==> src/rtl/bpsk_frame_source_pkg.sv <==
// ============================================================================
// Module : bpsk_frame_source_pkg
// Brief  : Shared state encodings and constants for the BPSK frame source.
// Rev    : 1.0  initial release
// ============================================================================
`default_nettype none

package bpsk_frame_source_pkg;

  typedef enum logic [1:0] {
    ST_IDLE     = 2'd0,
    ST_PREAMBLE = 2'd1,
    ST_SYNC     = 2'd2,
    ST_PAYLOAD  = 2'd3
  } state_t;

  localparam logic [15:0] c_sync_word_default = 16'h1ACF;
  localparam logic [6:0]  c_prbs_seed         = 7'h7F;
  localparam int          c_clk_cnt_w         = 16;
  localparam int          c_bit_cnt_w         = 12;

  // Index of the last bit of the given section.
  function automatic logic [c_bit_cnt_w-1:0] section_last(
    input state_t                 st,
    input logic [c_bit_cnt_w-1:0] pre_last,
    input logic [c_bit_cnt_w-1:0] pay_last
  );
    case (st)
      ST_PREAMBLE: return pre_last;
      ST_SYNC:     return 12'd15;
      default:     return pay_last;
    endcase
  endfunction

endpackage

`default_nettype wire

==> src/rtl/prbs7_gen.sv <==
// ============================================================================
// Module : prbs7_gen
// Brief  : PRBS-7 (x^7+x^6+1) source with reseed and advance controls.
// Rev    : 1.0  initial release
// ============================================================================
`default_nettype none

module prbs7_gen
  import bpsk_frame_source_pkg::*;
(
  input  logic clock,
  input  logic reset,
  input  logic load,
  input  logic advance,
  output logic bit_out
);

  logic [6:0] r_lfsr;

  // Reseed wins over advance so a frame restart never sees a stale state.
  always_ff @(posedge clock or posedge reset) begin
    if (reset) begin
      r_lfsr <= c_prbs_seed;
    end else if (load) begin
      r_lfsr <= c_prbs_seed;
    end else if (advance) begin
      r_lfsr <= {r_lfsr[5:0], r_lfsr[6] ^ r_lfsr[5]};
    end
  end

  assign bit_out = r_lfsr[6];

endmodule

`default_nettype wire

==> src/rtl/bpsk_frame_source.sv <==
// ============================================================================
// Module : bpsk_frame_source
// Brief  : Launches a preamble / sync / PRBS-7 payload bit stream per start.
// Rev    : 1.0  initial release
// ============================================================================
`default_nettype none

module bpsk_frame_source
  import bpsk_frame_source_pkg::*;
#(
  parameter int unsigned  CLK_PER_BIT   = 4,
  parameter int unsigned  PREAMBLE_BITS = 8,
  parameter logic [15:0]  SYNC_WORD     = c_sync_word_default,
  parameter int unsigned  PAYLOAD_BITS  = 32
) (
  input  logic clock,
  input  logic reset,
  input  logic start,
  output logic bit_out,
  output logic symbol_tick,
  output logic busy,
  output logic frame_done
);

  localparam logic [c_clk_cnt_w-1:0] c_cpb_last = 16'(CLK_PER_BIT - 1);
  localparam logic [c_bit_cnt_w-1:0] c_pre_last = 12'(PREAMBLE_BITS - 1);
  localparam logic [c_bit_cnt_w-1:0] c_pay_last = 12'(PAYLOAD_BITS - 1);

  state_t                  r_state;
  state_t                  w_state_nxt;
  logic [c_clk_cnt_w-1:0]  r_clk_cnt;
  logic [c_clk_cnt_w-1:0]  w_clk_nxt;
  logic [c_bit_cnt_w-1:0]  r_bit_cnt;
  logic [c_bit_cnt_w-1:0]  w_bit_nxt;
  logic                    r_pending;
  logic                    w_pend_nxt;
  logic                    r_frame_done;
  logic                    w_done_nxt;
  logic                    w_prbs_load;
  logic                    w_prbs_adv;
  logic                    w_prbs_bit;
  logic                    w_wrap;
  logic                    w_sect_end;
  logic [3:0]              w_sync_idx;
  logic                    w_bit;

  prbs7_gen u_prbs (
    .clock   (clock),
    .reset   (reset),
    .load    (w_prbs_load),
    .advance (w_prbs_adv),
    .bit_out (w_prbs_bit)
  );

  always_ff @(posedge clock or posedge reset) begin
    if (reset) begin
      r_state      <= ST_IDLE;
      r_clk_cnt    <= '0;
      r_bit_cnt    <= '0;
      r_pending    <= 1'b0;
      r_frame_done <= 1'b0;
    end else begin
      r_state      <= w_state_nxt;
      r_clk_cnt    <= w_clk_nxt;
      r_bit_cnt    <= w_bit_nxt;
      r_pending    <= w_pend_nxt;
      r_frame_done <= w_done_nxt;
    end
  end

  assign w_wrap     = (r_clk_cnt == c_cpb_last);
  assign w_sect_end = w_wrap && (r_bit_cnt == section_last(r_state, c_pre_last, c_pay_last));

  always_comb begin
    w_state_nxt = r_state;
    w_clk_nxt   = r_clk_cnt;
    w_bit_nxt   = r_bit_cnt;
    w_pend_nxt  = r_pending;
    w_done_nxt  = 1'b0;
    w_prbs_load = 1'b0;
    w_prbs_adv  = 1'b0;
    if (r_state == ST_IDLE) begin
      w_pend_nxt = 1'b0;
      if (start) begin
        w_state_nxt = ST_PREAMBLE;
        w_clk_nxt   = '0;
        w_bit_nxt   = '0;
        w_prbs_load = 1'b1;
      end
    end else begin
      if (start) w_pend_nxt = 1'b1;
      if (!w_wrap) begin
        w_clk_nxt = r_clk_cnt + 16'd1;
      end else begin
        w_clk_nxt  = '0;
        w_prbs_adv = (r_state == ST_PAYLOAD);
        if (!w_sect_end) begin
          w_bit_nxt = r_bit_cnt + 12'd1;
        end else begin
          w_bit_nxt = '0;
          case (r_state)
            ST_PREAMBLE: w_state_nxt = ST_SYNC;
            ST_SYNC:     w_state_nxt = ST_PAYLOAD;
            default: begin
              // A start landing on the final clock counts as pending too.
              w_done_nxt = 1'b1;
              if (r_pending || start) begin
                w_state_nxt = ST_PREAMBLE;
                w_prbs_load = 1'b1;
                w_pend_nxt  = 1'b0;
              end else begin
                w_state_nxt = ST_IDLE;
              end
            end
          endcase
        end
      end
    end
  end

  assign w_sync_idx = 4'd15 - r_bit_cnt[3:0];

  always_comb begin
    w_bit = 1'b0;
    case (r_state)
      ST_PREAMBLE: w_bit = ~r_bit_cnt[0];
      ST_SYNC:     w_bit = SYNC_WORD[w_sync_idx];
      ST_PAYLOAD:  w_bit = w_prbs_bit;
      default:     w_bit = 1'b0;
    endcase
  end

  assign bit_out     = w_bit;
  assign busy        = (r_state != ST_IDLE);
  assign symbol_tick = busy && (r_clk_cnt == '0);
  assign frame_done  = r_frame_done;

endmodule

`default_nettype wire

==> config.mk <==
export PLATFORM = asap7
export DESIGN_NAME = bpsk_frame_source
export DESIGN_NICKNAME = d
export VERILOG_FILES = /design/src/rtl/bpsk_frame_source_pkg.sv /design/src/rtl/prbs7_gen.sv /design/src/rtl/bpsk_frame_source.sv
export SDC_FILE = /design/constraint.sdc
export NUM_CORES = 1
export LEC_CHECK = 0
export ABC_AREA = 1
export BUFFER_PORTS_ARGS = -buffer_cell BUFx2_ASAP7_75t_R
export CAP_MARGIN = 40
export CORE_AREA = 0.5 0.5 10.8 11
export CORNER = BC
export DETAILED_ROUTE_END_ITERATION = 7
export DIE_AREA = 0 0 11.3 11.5
export PLACE_DENSITY_LB_ADDON = 0.15
export SLEW_MARGIN = 20
export SYNTH_ARGS = -nofsm -noshare
export SYNTH_HDL_FRONTEND = slang
export SYNTH_SLANG_ARGS = --single-unit
==> constraint.sdc <==
# times in ps, capacitances in fF
create_clock -name clock -period 200 [get_ports clock]
set_clock_uncertainty 15 [all_clocks]
set_input_delay 20 -clock clock [delete_from_list [all_inputs] [get_ports clock]]
set_output_delay 20 -clock clock [all_outputs]
set_load 0.5 [all_outputs]
Yosys cells after proc, flatten, opt, wreduce, memory -nomap -nowiden
Memories as Yosys holds them, arrays and structs flattened. Cells that the tools add are included.

Register bits after elaboration: 39. Bits in latches: 0. RAM bits: 0. Memory bits (read-only): 16. Bits of input ports: 3. Output and inout bits: 4. Memories kept: 1.

Memory list: (no name shown) (words 16, bits a word 1, read ports 1, clocked after Yosys merged registers in 0, wr ports 0, line bpsk_frame_source.sv:127) `ST_SYNC: w_bit = SYNC_WORD[w_sync_idx];`.

$add $sub $neg: 3. Multiply operators: 0. Divide/modulo/power cells: 0. Magnitude comparators: 1. Equality and inequality tests: 6. Shift operators: 0. Muxes and demuxes: 36. Bitwise gates (word level): 2. Reduce and logical (&&, ||, !) cells: 12.

Operators with widths (count): 2-to-1 mux 12 bit (4); 2-to-1 mux 16 bit (3); 2-to-1 mux 1 bit (20); adder 16 x 1 -> 16 bit (second input constant) (1); equality test 16 x 2 -> 1 bit (second input constant) (1); zero test 16 bit (1); 2-to-1 mux 7 bit (2); adder 12 x 1 -> 12 bit (second input constant) (1); equality test 12 bit (1); case mux 5 bit (2 select lines) (1); 2-to-1 mux 2 bit (4); nonzero test 2 bit (4); < comparator 4 x 5 -> 1 bit (second input constant) (1); equality test 2 bit (second input constant) (2); case mux 2 bit (2 select lines) (1); subtractor 4 bit (first input constant) (1); case mux 1 bit (3 select lines) (1); AND reduction 3 bit (1); equality test 2 x 1 -> 1 bit (second input constant) (1); logical AND 1 bit (2); zero test 2 bit (1); != test 2 bit (second input constant) (1); AND reduction 2 bit (1); OR reduction 2 bit (1); 3 further kinds (3).

Logic depth before layout (Yosys ltp)
Gate-level depths: netlist (run 1).

Word-level depth: 8. Gate-level depth with buffers: 10. Depth with buffers taken out: 10.

Hierarchy
Synthesis (run 1) repeated with hierarchy kept, for this count alone.

Cells, all modules: 298. Area total of the unflattened synthesis: 39.643 um^2.

Modules (own cells, without submodules): bpsk_frame_source (instances 1, cells each 264, area an instance 34.278 um^2); prbs7_gen (instances 1, cells each 34, area an instance 5.365 um^2).

Worst setup path after synthesis (run 1)
Ideal clock, no wire load.

Path type: reg-to-reg. Start: register r_state[0]. End: register r_bit_cnt[4]. Arrival time: 193.2 ps. Required time: 169.9 ps. Slack: -23.2 ps. Stages on the path, launching flop included: 9. Period minus slack after synthesis: 223.2 ps. Cells stage by stage: DFFASRHQNx1 -> NAND2x2 -> NOR2x2 -> INVx5 -> OAI21x1 -> INVx4 -> BUFx6f -> NAND2x1 -> OAI21x1.

Cells in the longest elaborated chain, start to end: 7. Elaborated cells between the ends (all ways): 12. Those cells by class: eq/ne: 4; mux: 4; reduce/logical: 4.

Ends and longest elaborated chain: start, declared (line bpsk_frame_source.sv:29) `state_t r_state;`; start signal, assigned (line bpsk_frame_source.sv:63) `r_state <= w_state_nxt;`; equality test 2 bit / equality test 2 x 1 -> 1 bit (equally long branches) (line bpsk_frame_source_pkg.sv:28) `case (st)`; case mux 5 bit (2 select lines) (line bpsk_frame_source_pkg.sv:28); equality test 12 bit (line bpsk_frame_source.sv:72) `assign w_sect_end = w_wrap && (r_bit_cnt == section_last(r_state, c_pre_last, c_pay_last));`; logical AND 1 bit (line bpsk_frame_source.sv:72); 2-to-1 mux 12 bit (line bpsk_frame_source.sv:97) `if (!w_sect_end) begin`; 2-to-1 mux 12 bit (line bpsk_frame_source.sv:92) `if (!w_wrap) begin`; 2-to-1 mux 12 bit (line bpsk_frame_source.sv:82) `if (r_state == ST_IDLE) begin`; end signal, assigned (line bpsk_frame_source.sv:65) `r_bit_cnt <= w_bit_nxt;`; end, declared (line bpsk_frame_source.sv:33) `logic [c_bit_cnt_w-1:0] r_bit_cnt;`.

Parallel ways exist; a longest one is shown, timed or not. The select of a mux whose other input is x is not followed. A chain may end at the register's enable or synchronous reset.

Worst setup path in the final report (run 1)
Start: register r_state[1]. End: output port bit_out.

Cells in the longest elaborated chain, start to end: 2. Elaborated cells between the ends (all ways): 4. Those cells by class: eq/ne: 3; mux: 1.

Ends and longest elaborated chain: equality test 2 bit / equality test 2 x 1 -> 1 bit (equally long branches) (line bpsk_frame_source.sv:125) `case (r_state)`; case mux 1 bit (3 select lines) * (line bpsk_frame_source.sv:125); end, declared (line bpsk_frame_source.sv:19) `output logic bit_out,`.

Mark *: on every way between the ends. The rest lies on a longest branch, timed or not.

==> impl_summary.log, run 1 <==
[metrics] Final nets: 458
[metrics] final standard cell count with taps included and fillers excluded: 532
[metrics] pin count of the biggest net entering global routing: 16
[metrics] initial drt markers: 43
[metrics] remaining global-route overflow: 0
[metrics] Die Footprint: around 130 sq um
[metrics] detailed placer's ending HPWL: 605 um
[metrics] final period demand of the worst path: roughly 220 ps
[metrics] outcome: finished with violations
[metrics] Yosys cell types: 33
[metrics] crit path capture type: output port
[metrics] type of element launching the critical path: flop
[metrics] final-report hold violation count: 0
[metrics] cell leakage power: 0.0372 uW
[metrics] CP Cell Sequence: INVx1, NAND2x2, BUFx3, AO221x1, NAND2x1, BUFx3
[metrics] post-route DRC violation count: 0
[metrics] number of warning messages in the yosys log: 1
[metrics] most numerous cell on the critical path: BUFx3
[metrics] final period utilization: 108%
[metrics] FF+latch count, synth: 39
[metrics] global-route wire length before repair: around 1300 um
[metrics] Hold Worst Slack: approximately 12 ps
[metrics] power per cell area: 32,300 mW/mm^2
[metrics] gate count after technology mapping: ~310
[metrics] min-delay worst type: in2reg
[metrics] wire per inst: 1.44 um
[metrics] standard-cell rows: 38
[metrics] number of detailed-routing iterations run before antenna repair: 3
[metrics] footprint of the multi-input gates: between 20 and 30 sq um
[metrics] Antenna Nets Post-Route: 0
[metrics] Worst Max-Slew Pin Slew: 120 ps
[metrics] H-tree levels: 2
[metrics] mean area per synthesized cell: approximately 0.13 sq um
[metrics] data required time of the worst path: about 170 ps
[metrics] number of maximum-capacitance constraint violations: 0
[metrics] placed cell count: 501
[metrics] Die Ht: 11.5 um
[metrics] post-detailed-route via-to-cell ratio: 5.48
[metrics] pre-CTS setup slack: -10.7 ps
[metrics] proportion of synthesized chip area in sequential cells: 36.1%
[metrics] TritonCTS Buffers: 5
[metrics] area grow syn2layout: 39.0%
[metrics] floorplan core area: 105 sq um
[metrics] Port Buf Inserts: 6
[metrics] failing checks: setup timing
[metrics] via count of the first global-routing pass: just under 3,000
[metrics] CTS tree: done
[metrics] vias after detailed routing: 2,914
[metrics] total length of routed wires: 767 um
[metrics] clock latency on the worst-skew pair: roughly 40 ps
[metrics] PnR worst setup slack: -16.2 ps
[metrics] setup repair after global routing missed its margin: true
[metrics] clock root cell: BUFx2
[metrics] cell with the biggest individual delay on the critical path: DFFASRHQNx1
[metrics] number of diodes added for antenna fixing: 0
[metrics] number of inserted filler cells in the final layout: 578
[metrics] worst setup path category: reg2out
[metrics] weighted congestion reported at the end of routability-driven placement: 0.532
[metrics] All-Layer GR Usage: 7.83%
[metrics] initial cell density of the core: 38.9%
[metrics] CTS sink cnt: 39
[metrics] Cell Area, Synth: approximately 41 sq um
[metrics] width of the die: 11.3 um
[metrics] worst slew margin relative to its limit: 62.6%
[metrics] Max rail drop VDD: 9.36 mV
[metrics] number of setup violations in the final report: 34
[metrics] area taken by flip-flops and latches: 14.8 sq um
[metrics] maximum buffer depth of the clock tree: 2
[metrics] count of final max-slew check failures: 0
[metrics] IO Count: 7
[metrics] Arrival @ worst endpoint: 181 ps
[metrics] CP peak stage delay: 53 ps
[metrics] crit path max fanout: 4
[metrics] Max Freq: about 4600 MHz
[metrics] fraction of final layout cells sized beyond drive strength 1: 42.3%
[metrics] Clock transition at path regs: 27 ps
what timing repair did:
item,CTS,global route
gates resized for setup,33,9
pin swaps,29,16
hold buffers,4,0
setup buffers,13,7
endpoints found under the setup margin,35,38
hold endpoints to repair,8,0
layout by cell type (no fill, tap or decap), drive strengths merged:
cell       Yosys  layout
BUF            6     110
NAND2         61      61
INV           50      50
NOR2          47      47
DFFASRHQN     39      39
TIEHI          1      39
OAI21         32      32
AND2          17      17
AOI21         11      11
AO21           8       8
XOR2           8       8
OA21           7       7
NAND3          7       7
NOR3           4       4
AND3           4       4
OR4            2       2
AND4           2       2
AO32           2       2
OR3            1       1
OR5            1       1
OR2            1       1
AOI211         1       1
OA22           1       1
AO221          1       1
per-layer routing:
metal / up-vias / GRT usage [%] / wire length, um
M1: 1217 / - / -
M2: 1650 / 18.2 / 316
M3: 37 / 16.6 / 421
M4: 10 / 1.58 / 19
M5: 0 / 1.68 / 11
M6: 0 / 0 / 0
M7: - / 0 / 0
worst paths after layout:
check,start,endpoint,slack (ps),cells after the start
worst max-delay path,r_state[1],bit_out,-16,6
max in group asynchronous,reset,r_bit_cnt[8],99,5
worst min-delay path,start,r_clk_cnt[12],12,5
worst max register to register,r_state[0],r_pending,-13,10
min in group asynchronous,reset,frame_done,13,4
worst min register to register,u_prbs.r_lfsr[0],u_prbs.r_lfsr[0],35,3
cell usage after synthesis:
| master | n | area (sq um) |
|---|---|---|
| OA22x2 | 1 | 0.146 |
| NAND2x2 | 6 | 0.875 |
| INVx2 | 3 | 0.175 |
| NOR3x1 | 4 | 0.642 |
| AND4x1 | 2 | 0.204 |
| TIEHIx1 | 1 | 0.0437 |
| XOR2x2 | 5 | 0.802 |
| AO32x1 | 2 | 0.233 |
| NAND2x1 | 55 | 4.81 |
| BUFx2 | 1 | 0.0729 |
| BUFx6f | 2 | 0.292 |
| OA21x2 | 7 | 0.714 |
| INVx1 | 44 | 1.92 |
| AO221x1 | 1 | 0.146 |
| AND2x2 | 17 | 1.49 |
| OR5x1 | 1 | 0.117 |
| DFFASRHQNx1 | 39 | 14.8 |
| NOR2x2 | 4 | 0.583 |
| XOR2x1 | 3 | 0.525 |
| OR4x1 | 2 | 0.204 |
| BUFx4f | 2 | 0.233 |
| INVx4 | 2 | 0.175 |
| NAND3x1 | 7 | 1.12 |
| AO21x1 | 8 | 0.700 |
| BUFx16f | 1 | 0.321 |
| NOR2x1 | 43 | 3.76 |
| OAI21x1 | 32 | 3.73 |
| AND3x1 | 4 | 0.350 |
| AOI211x1 | 1 | 0.175 |
| INVx5 | 1 | 0.102 |
| OR3x1 | 1 | 0.0875 |
| OR2x2 | 1 | 0.0875 |
| AOI21x1 | 11 | 1.28 |
area by class of cell:
| class | instances | share of cell area (%) |
|---|---|---|
| Inverter | 50 | 4.36 |
| Tie cell | 39 | 3.00 |
| Timing Repair Buffer | 102 | 17.5 |
| Sequential cell | 39 | 26.0 |
| Multi-Input combinational cell | 218 | 44.0 |
| Tap cell | 76 | 3.90 |
| Clock buffer | 8 | 1.31 |
stage by stage:
step	TNS, ps	util, %	power [uW]	instance area (sq um)
2_1_floorplan	-284	-	1150	43.3
5_1_grt	-470	54.0	1910	56.9
4_1_cts	-225	53.0	1800	55.8
6_report	-241	54.0	1840	56.9
3_3_place_gp	-142	49.4	1480	52.0
3_5_place_dp	-169	49.4	1490	52.0
where the power goes:
part           internal, uW  switching, uW  leakage [uW]  total [uW]
Sequential              319           53.7       0.00426         373
Clock                  80.2           98.4      0.000533         179
Combinational           622            664        0.0324        1290
worst max-delay path, delay by kind of cell, from the launching register on:
family / cells / cell delay, ps
buffers and inverters: 3 / 45
AND/OR/NAND/NOR: 2 / 21
flip-flops: 1 / 53
AO/OA/AOI/OAI: 1 / 23
state kept, by name (all words and copies together) (netlist names):
register	cells
r_clk_cnt	16
r_bit_cnt	12
u_prbs.r_lfsr	7
r_state	2
frame_done	1
r_pending	1
cells by family (layout without fill, tap and decap cells):
family | count (synthesis) | count (layout) | share of synthesized area (%)
AO/OA/AOI/OAI | 63 | 63 | 17.4
XOR/XNOR | 8 | 8 | 3.24
buffers and inverters | 56 | 160 | 8.05
flip-flops | 39 | 39 | 36.1
other | 1 | 39 | 0.107
AND/OR/NAND/NOR | 147 | 147 | 35.0
Power figures use the tool's default switching activity.
==> inputs of run 2 (changes only) <==
PLACE_DENSITY = 0.55   (was unset)
PLACE_DENSITY_LB_ADDON = unset   (was 0.15)
==> impl_summary.log, run 2 (synthesized netlist as in run 1, its figures left out) <==
[metrics] Antenna Nets Post-Route: 0
[metrics] Die Footprint: 130 sq um
[metrics] kind of cell adding the most delay to the critical path: buffers and inverters
[metrics] top library cells by usage in the layout, fill and taps aside: 80 x BUFx3, 39 x NAND2x1, 39 x DFFASRHQNx1, 39 x TIEHIx1, 38 x INVx1
[metrics] total length of routed wires: 743 um
[metrics] Die Ht: 11.5 um
[metrics] end-of-flow core utilization: around 55%
[metrics] min-delay worst type: in2async
[metrics] footprint of the multi-input gates: 24.8 sq um
[metrics] cell leakage power: 0.0376 uW
[metrics] failing checks: setup timing
[metrics] post-detailed-route via-to-cell ratio: roughly 5.4
[metrics] number of buffer and inverter stages on the critical path: 4
[metrics] All-Layer GR Usage: 7.69%
[metrics] most numerous cell on the critical path: BUFx3
[metrics] via count of the first global-routing pass: roughly 2,900
[metrics] wire per inst: 1.38 um
[metrics] most common library cell in the layout ignoring fill and taps: BUFx3
[metrics] initial cell density of the core: 38.9%
[metrics] crit path max fanout: 3
[metrics] PnR worst setup slack: -18.2 ps
[metrics] Clock transition at path regs: about 26 ps
[metrics] outcome: finished with violations
[metrics] post-route setup TNS: -435 ps
[metrics] pre-CTS setup slack: -10.4 ps
[metrics] vias after detailed routing: around 2,900
[metrics] H-tree levels: 2
[metrics] flip-flop count of the largest register, all copies and words added: 16
[metrics] clock root cell: BUFx2
[metrics] post-route DRC violation count: 0
[metrics] final-report hold violation count: 0
[metrics] registers with the most flip-flops: r_clk_cnt x16, r_bit_cnt x12, u_prbs.r_lfsr x7
[metrics] final period utilization: 109%
[metrics] crit path capture type: output port
[metrics] TritonCTS Buffers: 5
[metrics] global-route wire length before repair: 1270 um
[metrics] area taken by flip-flops and latches: approximately 15 sq um
[metrics] Final nets: 463
[metrics] Arrival @ worst endpoint: 183 ps
[metrics] type of element launching the critical path: flop
[metrics] standard-cell rows: 38
[metrics] remaining global-route overflow: 0
[metrics] total power: around 1900 uW
[metrics] power per cell area: 32,900 mW/mm^2
[metrics] routed length on M2: 295 um
[metrics] worst setup path category: reg2out
[metrics] fraction of final layout cells sized beyond drive strength 1: 42.5%
[metrics] Max rail drop VDD: 7.85 mV
[metrics] CTS sink cnt: 39
[metrics] number of setup violations in the final report: 39
[metrics] setup repair after global routing missed its margin: true
[metrics] maximum buffer depth of the clock tree: 2
[metrics] number of inserted filler cells in the final layout: 608
[metrics] final period demand of the worst path: between 200 and 250 ps
[metrics] detailed placer's ending HPWL: between 500 and 600 um
[metrics] M3 wire len: about 400 um
[metrics] weighted congestion reported at the end of routability-driven placement: 0.531
[metrics] CP Cell Sequence: BUFx3, BUFx6f, NAND2x2, BUFx3, OA22x2, NAND2x1, BUFx3
[metrics] initial drt markers: 38
[metrics] width of the die: 11.3 um
[metrics] M4 wirelength from detailed routing: 26 um
[metrics] CTS tree: done
[metrics] worst slew margin relative to its limit: between 60% and 70%
[metrics] clock latency on the worst-skew pair: around 40 ps
[metrics] floorplan core area: roughly 110 sq um
[metrics] Worst Max-Slew Pin Slew: 121 ps
[metrics] data required time of the worst path: around 170 ps
[metrics] largest register by flop count: r_clk_cnt
[metrics] IO Count: 7
[metrics] number of maximum-capacitance constraint violations: 0
[metrics] pin count of the biggest net entering global routing: 16
[metrics] CP peak stage delay: 50 ps
[metrics] area grow syn2layout: 40.3%
[metrics] Port Buf Inserts: 6
[metrics] Max Freq: approximately 4600 MHz
[metrics] number of diodes added for antenna fixing: 0
[metrics] count of final max-slew check failures: 0
[metrics] number of detailed-routing iterations run before antenna repair: 4
[metrics] cell with the biggest individual delay on the critical path: DFFASRHQNx1
run 2: where the power goes:
group	switching, uW	internal [uW]	total (uW)
Sequential	58.7	319	378
Combinational	658	677	1340
Clock	94.2	80.1	174
run 2: layout make-up:
class,count,share of cell area (%)
Tap cell,76,3.86
Inverter,50,4.37
Tie cell,39,2.97
Timing Repair Buffer,107,18.5
Sequential cell,39,25.8
Multi-Input combinational cell,218,43.2
Clock buffer,8,1.30
run 2: worst paths after layout:
path                                  startpoint                to  slack, ps  cells after the start
worst max-delay path                  r_state[1]           bit_out        -18                      7
worst min-delay path                       reset      r_bit_cnt[6]          3                      3
worst max register to register        r_state[0]      r_clk_cnt[6]        -17                     10
worst min register to register  u_prbs.r_lfsr[4]  u_prbs.r_lfsr[4]         33                      3
max in group asynchronous                  reset     r_clk_cnt[10]        109                      4
min in group clock                         start      r_clk_cnt[7]         11                      5
run 2: what timing repair did:
| action | 4_1_cts | 5_1_grt |
|---|---|---|
| hold buffers | 3 | 0 |
| setup buffers | 17 | 11 |
| gates cloned | 0 | 1 |
| endpoints found under the setup margin | 32 | 39 |
| pin swaps | 31 | 27 |
| hold endpoints to repair | 8 | 0 |
| resized for setup | 27 | 25 |
run 2: metrics by stage:
step,instance area [sq um],hold WS [ps],std cells
after floorplan,43.3,13.9,352
after global placement,51.7,32.4,500
after detailed placement,51.7,32.5,500
after CTS,55.7,2.81,527
after global routing,57.4,4.46,537
final,57.4,2.65,537
run 2: routing by layer:
metal  up-vias  share of wire (%)  global-route usage, %
M4           9                3.5                   1.55
M2        1604                 40                   17.2
M6           0                  0                      0
M1        1228                  -                      -
M5           0                1.5                   1.77
M3          75                 55                   16.8
M7           -                  0                      0
run 2: worst min-delay path: stages:
cell,delay (ps)
BUFx2,10
BUFx2,12
INVx1,41
